File: src/rtl/group_packer.sv
// Purpose : packs single DATA_WIDTH items into GROUP_SIZE-wide groups, zero-padding the last group of each iteration.
// Latency : the item that completes a group is accepted in cycle t; the group can leave in t+1, or in t+2 when the output register is held.
// Backpress: two group registers (pack + output); avail_out drops only when both are full, and valid_out fires only while avail_in=1.
//
// Ports:
//   clk, rst (async, active low)
//   configure / num_iters / num_items_per_iter : one-cycle run load; also aborts a run in progress
//   data_in / valid_in / avail_out             : item input, accepted when valid_in & avail_out
//   data_out / valid_out / avail_in            : group output, slot 0 in the low bits; transfer = valid_out
//   done                                       : pulses with the last transfer of the run (or one cycle after a zero-count configure)
// Build option GROUP_PACKER_STATS_EN adds the groups_sent / items_dropped counters and ports.
module group_packer #(
   parameter int GROUP_SIZE             = 8,
   parameter int DATA_WIDTH             = 8,
   parameter int LOG_MAX_ITERS          = 16,
   parameter int LOG_MAX_ITEMS_PER_ITER = 16
) (
   input  logic                              clk,
   input  logic                              rst,
   input  logic                              configure,
   input  logic [LOG_MAX_ITERS-1:0]          num_iters,
   input  logic [LOG_MAX_ITEMS_PER_ITER-1:0] num_items_per_iter,
   input  logic [DATA_WIDTH-1:0]             data_in,
   input  logic                              valid_in,
   output logic                              avail_out,
   output logic [GROUP_SIZE*DATA_WIDTH-1:0]  data_out,
   output logic                              valid_out,
   input  logic                              avail_in,
   output logic                              done
`ifdef GROUP_PACKER_STATS_EN
   ,
   output logic [31:0]                       groups_sent,
   output logic [15:0]                       items_dropped
`endif
);

   localparam int GW = GROUP_SIZE * DATA_WIDTH;
   localparam int SW = $clog2(GROUP_SIZE);

   typedef enum logic [1:0] {IDLE, PACK, FLUSH} state_t;

   state_t                            state_q, state_d;
   logic [LOG_MAX_ITERS-1:0]          iters_left_q, iters_left_d;
   logic [LOG_MAX_ITEMS_PER_ITER-1:0] items_left_q, items_left_d;
   logic [LOG_MAX_ITEMS_PER_ITER-1:0] items_copy_q, items_copy_d;
   logic [SW-1:0]                     slot_idx_q, slot_idx_d;
   logic [GW-1:0]                     pack_q, pack_d;
   logic                              pack_full_q, pack_full_d;
   logic [GW-1:0]                     out_q, out_d;
   logic                              out_valid_q, out_valid_d;
   logic                              zero_cfg_q, zero_cfg_d;

   logic          cfg_ok;
   logic          accept;
   logic          last_item;
   logic          grp_done;
   logic          out_free;
   logic          final_xfer;
   logic [GW-1:0] grp_data;

   assign cfg_ok = (num_iters != '0) && (num_items_per_iter != '0);

   // ---------------- state register ----------------
   always_ff @(posedge clk or negedge rst) begin
      if (!rst) begin
         state_q      <= IDLE;
         iters_left_q <= '0;
         items_left_q <= '0;
         items_copy_q <= '0;
         slot_idx_q   <= '0;
         pack_q       <= '0;
         pack_full_q  <= 1'b0;
         out_q        <= '0;
         out_valid_q  <= 1'b0;
         zero_cfg_q   <= 1'b0;
      end else begin
         state_q      <= state_d;
         iters_left_q <= iters_left_d;
         items_left_q <= items_left_d;
         items_copy_q <= items_copy_d;
         slot_idx_q   <= slot_idx_d;
         pack_q       <= pack_d;
         pack_full_q  <= pack_full_d;
         out_q        <= out_d;
         out_valid_q  <= out_valid_d;
         zero_cfg_q   <= zero_cfg_d;
      end
   end

   // ---------------- outputs ----------------
   always_comb begin
      avail_out  = (state_q == PACK) && !configure && !pack_full_q;
      // A configure cycle discards the held group, so it must not be offered.
      valid_out  = out_valid_q && avail_in && !configure;
      // Last group of the run: nothing left behind it in the pack register.
      final_xfer = (state_q == FLUSH) && valid_out && !pack_full_q;
      done       = final_xfer || zero_cfg_q;
      data_out   = out_q;
   end

   // ---------------- next state ----------------
   always_comb begin
      state_d = state_q;
      if (configure) begin
         state_d = cfg_ok ? PACK : IDLE;
      end else begin
         unique case (state_q)
            PACK:    if (accept && last_item && iters_left_q <= LOG_MAX_ITERS'(1)) state_d = FLUSH;
            FLUSH:   if (final_xfer) state_d = IDLE;
            default: state_d = state_q;
         endcase
      end
   end

   // ---------------- datapath ----------------
   always_comb begin
      accept    = valid_in && avail_out;
      last_item = (items_left_q == LOG_MAX_ITEMS_PER_ITER'(1));
      grp_done  = accept && ((slot_idx_q == SW'(GROUP_SIZE - 1)) || last_item);
      // Output register can take a new group if empty or emptying this cycle.
      out_free  = !out_valid_q || valid_out;

      grp_data = pack_q;
      grp_data[int'(slot_idx_q)*DATA_WIDTH +: DATA_WIDTH] = data_in;
      if (grp_done) begin
         for (int i = 0; i < GROUP_SIZE; i++) begin
            if (i > int'(slot_idx_q)) grp_data[i*DATA_WIDTH +: DATA_WIDTH] = '0;
         end
      end

      iters_left_d = iters_left_q;
      items_left_d = items_left_q;
      items_copy_d = items_copy_q;
      slot_idx_d   = slot_idx_q;
      pack_d       = pack_q;
      pack_full_d  = pack_full_q;
      out_d        = out_q;
      out_valid_d  = out_valid_q;
      zero_cfg_d   = configure && !cfg_ok;

      if (configure) begin
         iters_left_d = num_iters;
         items_left_d = num_items_per_iter;
         items_copy_d = num_items_per_iter;
         slot_idx_d   = '0;
         pack_d       = '0;
         pack_full_d  = 1'b0;
         out_valid_d  = 1'b0;
      end else begin
         if (valid_out) out_valid_d = 1'b0;

         if (pack_full_q && out_free) begin
            out_d       = pack_q;
            out_valid_d = 1'b1;
            pack_full_d = 1'b0;
         end

         // accept implies pack register empty, so it never collides with the move above.
         if (accept) begin
            pack_d       = grp_data;
            items_left_d = items_left_q - 1'b1;
            slot_idx_d   = slot_idx_q + 1'b1;
            if (grp_done) begin
               slot_idx_d = '0;
               // Completed group skips the pack stage when the output slot is free.
               if (out_free) begin
                  out_d       = grp_data;
                  out_valid_d = 1'b1;
               end else begin
                  pack_full_d = 1'b1;
               end
            end
            if (last_item && iters_left_q > LOG_MAX_ITERS'(1)) begin
               iters_left_d = iters_left_q - 1'b1;
               items_left_d = items_copy_q;
            end
         end
      end
   end

`ifdef GROUP_PACKER_STATS_EN
   logic [31:0] groups_sent_q, groups_sent_d;
   logic [15:0] items_dropped_q, items_dropped_d;

   always_comb begin
      groups_sent_d   = groups_sent_q;
      items_dropped_d = items_dropped_q;
      if (configure) begin
         groups_sent_d   = '0;
         items_dropped_d = '0;
      end else begin
         if (valid_out) groups_sent_d = groups_sent_q + 32'd1;
         if (valid_in && !avail_out && (state_q != IDLE) && (items_dropped_q != 16'hFFFF))
            items_dropped_d = items_dropped_q + 16'd1;
      end
   end

   always_ff @(posedge clk or negedge rst) begin
      if (!rst) begin
         groups_sent_q   <= '0;
         items_dropped_q <= '0;
      end else begin
         groups_sent_q   <= groups_sent_d;
         items_dropped_q <= items_dropped_d;
      end
   end

   assign groups_sent   = groups_sent_q;
   assign items_dropped = items_dropped_q;
`endif

endmodule

File: config.mk
export PLATFORM = asap7
export DESIGN_NAME = group_packer
export DESIGN_NICKNAME = d
export VERILOG_FILES = /design/src/rtl/group_packer.sv
export SDC_FILE = /design/constraint.sdc
export NUM_CORES = 1
export LEC_CHECK = 0
export ABC_AREA = 0
export BUFFER_PORTS_ARGS = -buffer_cell BUFx2_ASAP7_75t_R
export CAP_MARGIN = 20
export CORE_MARGIN = 1.2
export CORE_UTILIZATION = 59
export CORNER = TC
export CTS_BUF_LIST = BUFx4_ASAP7_75t_R BUFx8_ASAP7_75t_R BUFx16f_ASAP7_75t_R
export CTS_CLUSTER_DIAMETER = 15
export DETAILED_ROUTE_END_ITERATION = 7
export PLACE_DENSITY = 0.92
export SLEW_MARGIN = 20
export SYNTH_ARGS = -nofsm -noshare
export SYNTH_HDL_FRONTEND = slang
export SYNTH_SLANG_ARGS = --single-unit
File: constraint.sdc
# times in ps, capacitances in fF
create_clock -name clk -period 539 [get_ports clk]
set_input_delay 0 -clock clk [delete_from_list [all_inputs] [get_ports clk]]
set_output_delay 0 -clock clk [all_outputs]
set_load 0.5 [all_outputs]
==> flow_metrics.py, run 1 <==
metrics = {
    "cells_and_area": {
        "multi_input_area_sq_um": 75.8,
        "regArea_sq_um": 69.8,
        "diodes": 0,
        "n_fill_cell": 1107,
        "drive_gt1_share_pct": 36.8,
        "area_delta_synth_final_pct": 24.9,
        "layout.nets": 1651,
    },
    "logic_synthesis": {
        "ys_ff_latch": 184,
        "synthFlopType": "DFFASRHQNx1",
        "syn_inst": 1127,
        "synth-async-reset-ratio_pct": 100,
        "synth-simple-area-share_pct": 24.5,
        "synthXorXnorAreaFrac_pct": 2.45,
        "synth_seq_area_share_pct": 44.4,
        "synthAdderAreaFrac_pct": 0,
        "synth-compound-area-share_pct": 21.3,
        "yosys_warnings": 1,
        "synthesis.area_sq_um": 157,
        "synth_area_per_cell_sq_um": 0.139,
        "synth_cell_types": 36,
        "synth_comb_area_leader": "simple AND/OR/NAND/NOR gates",
    },
    "clock_tree": {
        "tritoncts": "built",
        "cts_buffers": 17,
        "h-tree-depth": 4,
        "clock_path_buffers": 2,
        "cts_sinks": 184,
        "worstSkewPairLatency_ps": 109,
        "root_buffer": "BUFx4",
        "cts.reportedPaths.clkPinSlew_ps": 16,
    },
    "pwr": {
        "p_switching_uw": 290,
        "p_seq_share_pct": 37.3,
        "ir_worst_vdd_mv": 3.24,
        "comb_power_share_pct": 18.4,
        "intPower_uw": 622,
        "power.leakage_nw": 158,
        "p_sw_share_pct": 31.8,
        "p_total_uw": 912,
        "clkPwrFrac_pct": 44.3,
        "power_density_mw_per_mm2": 4650,
    },
    "route": {
        "drtIter0Drc": 429,
        "drc_errors": 0,
        "drtPass1Iterations": 4,
        "route.m3.wl_mm": 2.21,
        "wl_m4_microns": 611,
        "drt-m2-wl_mm": 1.14,
        "wl_per_cell_microns": 2.35,
        "vias_per_cell": 7.86,
        "wl_mm": 4.09,
        "vias": 13648,
        "ant_nets": 0,
    },
    "global_route": {
        "grt_first_pass_wirelength_mm": 6.41,
        "global_route.usage.total_pct": 14.0,
        "grt_pass1_vias": 12282,
        "grt_start_max_net_pins": 104,
        "grt_overflow": 0,
    },
    "timing": {
        "period_share_pct": 85.3,
        "tightest_slew_ps": 213,
        "fin_ws_ps": 79.3,
        "rsz0062_at_grt": "no",
        "setup_viol": 0,
        "worst_clock_skew_ps": 8.18,
        "finalSetupTns_ps": 0,
        "slew_violations": 0,
        "fmaxAchievable_mhz": 2180,
        "slew_headroom_pct": 33.4,
        "finalHoldViolations": 0,
        "worst_hold_slack_ps": 2.75,
        "period_minus_slack_ps": 460,
    },
    "floorplanning": {
        "die_x_microns": 18.7,
        "coreArea_sq_um": 259,
        "dieArea_sq_um": 350,
        "ios": 112,
        "rows": 59,
        "start_util_pct": 60.7,
        "die_h_microns": 18.7,
    },
    "place": {
        "pre_cts_ws_ps": 98.5,
        "dpl.hpwl_mm": 2.27,
        "port_buffers": 111,
        "globalplace.congestion": 0.571,
    },
    "worst_setup_path": {
        "reg2reg_slack_ps": 79,
        "path_max_fanout": 64,
        "crit_type": "reg -> reg",
        "endpoint_kind": "flop",
        "cp.required_ps": 621,
        "startpoint_type": "flop",
        "arrival_ps": 542,
    },
    "status": {
        "status": "completed",
    },
    "min_path": {
        "hold_path.class": "in -> reg",
    },
    "job": {
        "cap_violations": 0,
    },
}
==> what timing repair did <==
action	in CTS	in global routing
hold buffers	236	1
setup endpoints to repair	0	0
setup buffers	0	0
endpoints found under the hold margin	188	1
==> power by group through the flow <==
stage	Clock, mW	Sequential, mW	Combinational, mW
3_3_place_gp	0	0.346	0.128
4_1_cts	0.400	0.339	0.160
6_report	0.404	0.341	0.167
2_1_floorplan	0	0.341	0.109
5_1_grt	0.415	0.341	0.173
3_5_place_dp	0	0.346	0.130
==> per-layer routing <==
metal	vias up	global-route usage, %	part of all wire [%]
M1	4756	-	-
M2	7261	30.6	28
M3	1508	31.1	54
M4	123	3.28	15
M5	0	3.32	3.1
M6	0	0	0
M7	-	0	0
==> cell families (layout without fill, tap and decap cells) <==
group,after synthesis,in the layout
flip-flops,184,184
AO/OA/AOI/OAI,306,306
XOR/XNOR,24,24
AND/OR/NAND/NOR,414,414
other,1,184
buffers and inverters,198,507
==> through the flow <==
step	area (sq um)	cells	utilization, %
after floorplan	165	1310	-
after global placement	172	1468	66.3
after detailed placement	172	1468	66.3
after CTS	196	1736	75.8
after global routing	196	1737	75.8
final	196	1737	75.8
==> cell type report <==
type | count | area share [%]
tap | 118 | 1.75
timing repair buffer | 364 | 13.9
inverter | 111 | 2.48
clock buffer | 18 | 2.72
clock inverter | 14 | 0.921
multi-input combinational | 744 | 38.6
sequential | 184 | 35.5
tie | 184 | 4.10
==> cells in the mapped netlist (5+ instances only) <==
master         n  area [sq um]
DFFASRHQNx1  184          69.8
OR3x1        125          10.9
INVx1        110          4.81
AO21x1        93          8.14
BUFx2         80          5.83
AOI21x1       69          8.05
OA211x2       67          7.81
NAND2x1       61          5.34
AND2x2        50          4.37
OR4x1         49          5.00
AND3x1        35          3.06
OR2x2         29          2.54
AND4x1        27          2.76
OAI21x1       24          2.80
XNOR2x2       24          3.85
OA21x2        21          2.14
NOR2x1        15          1.31
OAI22x1       11          1.60
AND5x1        10          1.17
AO221x1        9          1.31
AO32x1         6         0.700
OR5x1          5         0.583
==> sequential cells by signal, indices dropped and copies added (netlist names) <==
| signal | flops |
|---|---|
| items_copy_q | 16 |
| zero_cfg_q | 1 |
| slot_idx_q | 3 |
| items_left_q | 16 |
| state_q | 2 |
| iters_left_q | 16 |
| data_out | 64 |
| pack_full_q | 1 |
| out_valid_q | 1 |
| pack_q | 64 |
==> final timing paths <==
kind | from | cells past startpoint | end
max in group asynchronous | rst | 8 | pack_q[27]$_DFFE_PN0P_
worst max-delay path | slot_idx_q[1]$_DFFE_PN0P_ | 5 | data_out[34]$_DFFE_PN0N_
worst min register to register | data_out[28]$_DFFE_PN0N_ | 1 | data_out[28]$_DFFE_PN0N_
worst max register to register | slot_idx_q[1]$_DFFE_PN0P_ | 5 | data_out[34]$_DFFE_PN0N_
worst min-delay path | data_in[7] | 8 | pack_q[63]$_DFFE_PN0P_
min in group asynchronous | rst | 7 | data_out[7]$_DFFE_PN0N_
==> placed cells by master, fill, tap and decap left out, types with 29 or more instances in the layout <==
cell type / n
TIEHIx1: 184
NAND2x1: 61
OR4x1: 49
INVx1: 110
AND3x1: 35
OR2x2: 29
DFFASRHQNx1: 184
AND2x2: 50
AO21x1: 93
BUFx2: 346
OA211x2: 67
AOI21x1: 69
OR3x1: 125
==> worst max-delay path, stage by stage, from the launching register on <==
cell         delay [ps]
DFFASRHQNx1         114
NOR2x1               68
AO221x1              53
AND3x2               76
OA211x2              85
AOI21x1              16
Power figures use the tool's default switching activity.
==> run 2, diff against run 1 <==
--- a/config.mk
+++ b/config.mk
@@ -7,8 +7,6 @@
 export LEC_CHECK = 0
 export ABC_AREA = 0
 export BUFFER_PORTS_ARGS = -buffer_cell BUFx2_ASAP7_75t_R
-export CAP_MARGIN = 20
-export CORE_MARGIN = 1.2
 export CORE_UTILIZATION = 59
 export CORNER = TC
 export CTS_BUF_LIST = BUFx4_ASAP7_75t_R BUFx8_ASAP7_75t_R BUFx16f_ASAP7_75t_R
==> run 2 against run 1 <==
Effect of this change:
- the flow now finishes with violations (negative hold slack)
- critical path type unchanged
- cell count shrank 0.23%
- critical endpoint is now data_out[50]$_DFFE_PN0N_
- register-to-register slack lost 7 ps
- largest cell class unchanged
- setup slack lost 7.4 ps
- combinational power is essentially flat
==> flow_metrics.py, run 2 (synthesis gave the netlist of run 1 again) <==
metrics = {
    "pwr": {
        "ir_worst_vdd_mv": 3.07,
        "power.leakage_nw": 158,
        "power_density_mw_per_mm2": 4690,
    },
    "global_route": {
        "m4_usage_pct": 3.03,
        "grt_first_pass_wirelength_mm": 6.35,
        "m2_usage_pct": 31.3,
        "global_route.usage.total_pct": 14.3,
        "use_m3_pct": 31.9,
        "grt_start_max_net_pins": 98,
        "top_usage_layer": "M3",
        "grt_pass1_vias": 12195,
        "grt_overflow": 0,
    },
    "cells_and_area": {
        "layout.nets": 1645,
        "instances_no_fill": 1733,
        "area_delta_synth_final_pct": 24.8,
        "regArea_sq_um": 69.8,
        "final_cell_mix": "BUFx2 (339), DFFASRHQNx1 (184), TIEHIx1 (184)",
        "multi_input_area_sq_um": 75.8,
        "drive_gt1_share_pct": 36.5,
        "n_fill_cell": 1102,
        "fin_util_pct": 74.4,
        "final_common_cell": "BUFx2",
        "diodes": 0,
    },
    "floorplanning": {
        "coreArea_sq_um": 263,
        "ios": 112,
        "die_x_microns": 18.3,
        "die_h_microns": 18.3,
        "rows": 60,
        "start_util_pct": 59.7,
        "dieArea_sq_um": 335,
    },
    "route": {
        "drtIter0Drc": 474,
        "drc_errors": 0,
        "vias_per_cell": 7.91,
        "drt-m2-wl_mm": 1.13,
        "wl_mm": 4.10,
        "drtPass1Iterations": 4,
        "wl_m4_microns": 597,
        "route.m3.wl_mm": 2.23,
        "wl_per_cell_microns": 2.36,
        "ant_nets": 0,
        "vias": 13708,
    },
    "clock_tree": {
        "cts_buffers": 17,
        "cts_sinks": 184,
        "tritoncts": "built",
        "holdBufCountCts": 228,
        "worstSkewPairLatency_ps": 110,
        "clock_path_buffers": 2,
        "h-tree-depth": 4,
        "root_buffer": "BUFx4",
        "cts_setup_buffers": 0,
        "cts.reportedPaths.clkPinSlew_ps": 17,
    },
    "worst_setup_path": {
        "worstRegToRegCells": 5,
        "r2r-start": "slot_idx_q[0]$_DFFE_PN0P_",
        "path_max_fanout": 64,
        "endpoint_kind": "flop",
        "startpoint_type": "flop",
        "reg2reg_to": "data_out[50]$_DFFE_PN0N_",
        "arrival_ps": 551,
        "reg2reg_slack_ps": 72,
        "crit_type": "reg -> reg",
        "cp.required_ps": 623,
    },
    "job": {
        "cap_violations": 0,
    },
    "timing": {
        "finalHoldViolations": 1,
        "finalSetupTns_ps": 0,
        "worst_hold_slack_ps": -0.849,
        "tightest_slew_ps": 240,
        "worst_clock_skew_ps": 8.36,
        "slew_violations": 0,
        "setup_viol": 0,
        "slew_headroom_pct": 25.0,
        "period_share_pct": 86.7,
        "rsz0062_at_grt": "no",
        "fmaxAchievable_mhz": 2140,
        "period_minus_slack_ps": 467,
    },
    "status": {
        "status": "complete, but fails checks",
        "failed_checks": "negative hold slack",
    },
    "min_path": {
        "hold_path.class": "in -> async",
    },
    "place": {
        "dpl.hpwl_mm": 2.26,
        "dp_cells": 1469,
        "globalplace.congestion": 0.568,
        "port_buffers": 111,
    },
}
## run 2: final cells by class
type                    count  share of cell area [%]
flip-flops and latches    184                    35.6
tie cells                 184                    4.11
multi-input cells         744                    38.7
clock buffers              19                    2.81
inverters                 111                    2.48
clock inverters            13                   0.707
well taps                 120                    1.79
repair buffers            358                    13.8
## run 2: metal layers
| layer | share of wire [%] | vias to the layer above |
|---|---|---|
| M7 | 0 | - |
| M6 | 0.15 | 0 |
| M5 | 3.1 | 2 |
| M4 | 15 | 164 |
| M3 | 55 | 1518 |
| M2 | 28 | 7280 |
| M1 | - | 4744 |
## run 2: through the flow
step | hold slack (ps) | total power, mW | instance area (sq um) | setup slack, ps
after global routing | 0.972 | 0.936 | 196 | 60.7
after floorplan | -21.2 | 0.450 | 165 | 193
final | -0.849 | 0.919 | 196 | 71.9
after global placement | 27.1 | 0.473 | 172 | 105
after CTS | 0.157 | 0.907 | 195 | 91.6
after detailed placement | 27.9 | 0.476 | 172 | 93.0
## run 2: critical path: stages, from the launching register on
cell         delay [ps]
DFFASRHQNx1         117
NOR2x1               71
AO221x1              54
AND3x2               82
OA211x2              87
AOI21x1              15
## run 2: worst max path at each step
| stage | end | depth (start not counted) | start | slack, ps |
|---|---|---|---|---|
| after CTS | data_out[52]$_DFFE_PN0N_ | 5 | slot_idx_q[0]$_DFFE_PN0P_ | 92 |
| final | data_out[50]$_DFFE_PN0N_ | 5 | slot_idx_q[0]$_DFFE_PN0P_ | 72 |
| after global placement | data_out[6]$_DFFE_PN0N_ | 8 | configure | 105 |
| after global routing | data_out[50]$_DFFE_PN0N_ | 5 | slot_idx_q[0]$_DFFE_PN0P_ | 61 |
| after floorplan | data_out[56]$_DFFE_PN0N_ | 9 | items_left_q[3]$_DFFE_PN0P_ | 193 |
| after detailed placement | data_out[27]$_DFFE_PN0N_ | 5 | slot_idx_q[0]$_DFFE_PN0P_ | 93 |
## run 2: report_power, final
group | switching, mW | internal [mW] | total, mW
logic | 0.0907 | 0.0778 | 0.169
clock network | 0.178 | 0.232 | 0.411
registers | 0.0208 | 0.319 | 0.340
total | 0.290 | 0.629 | 0.919
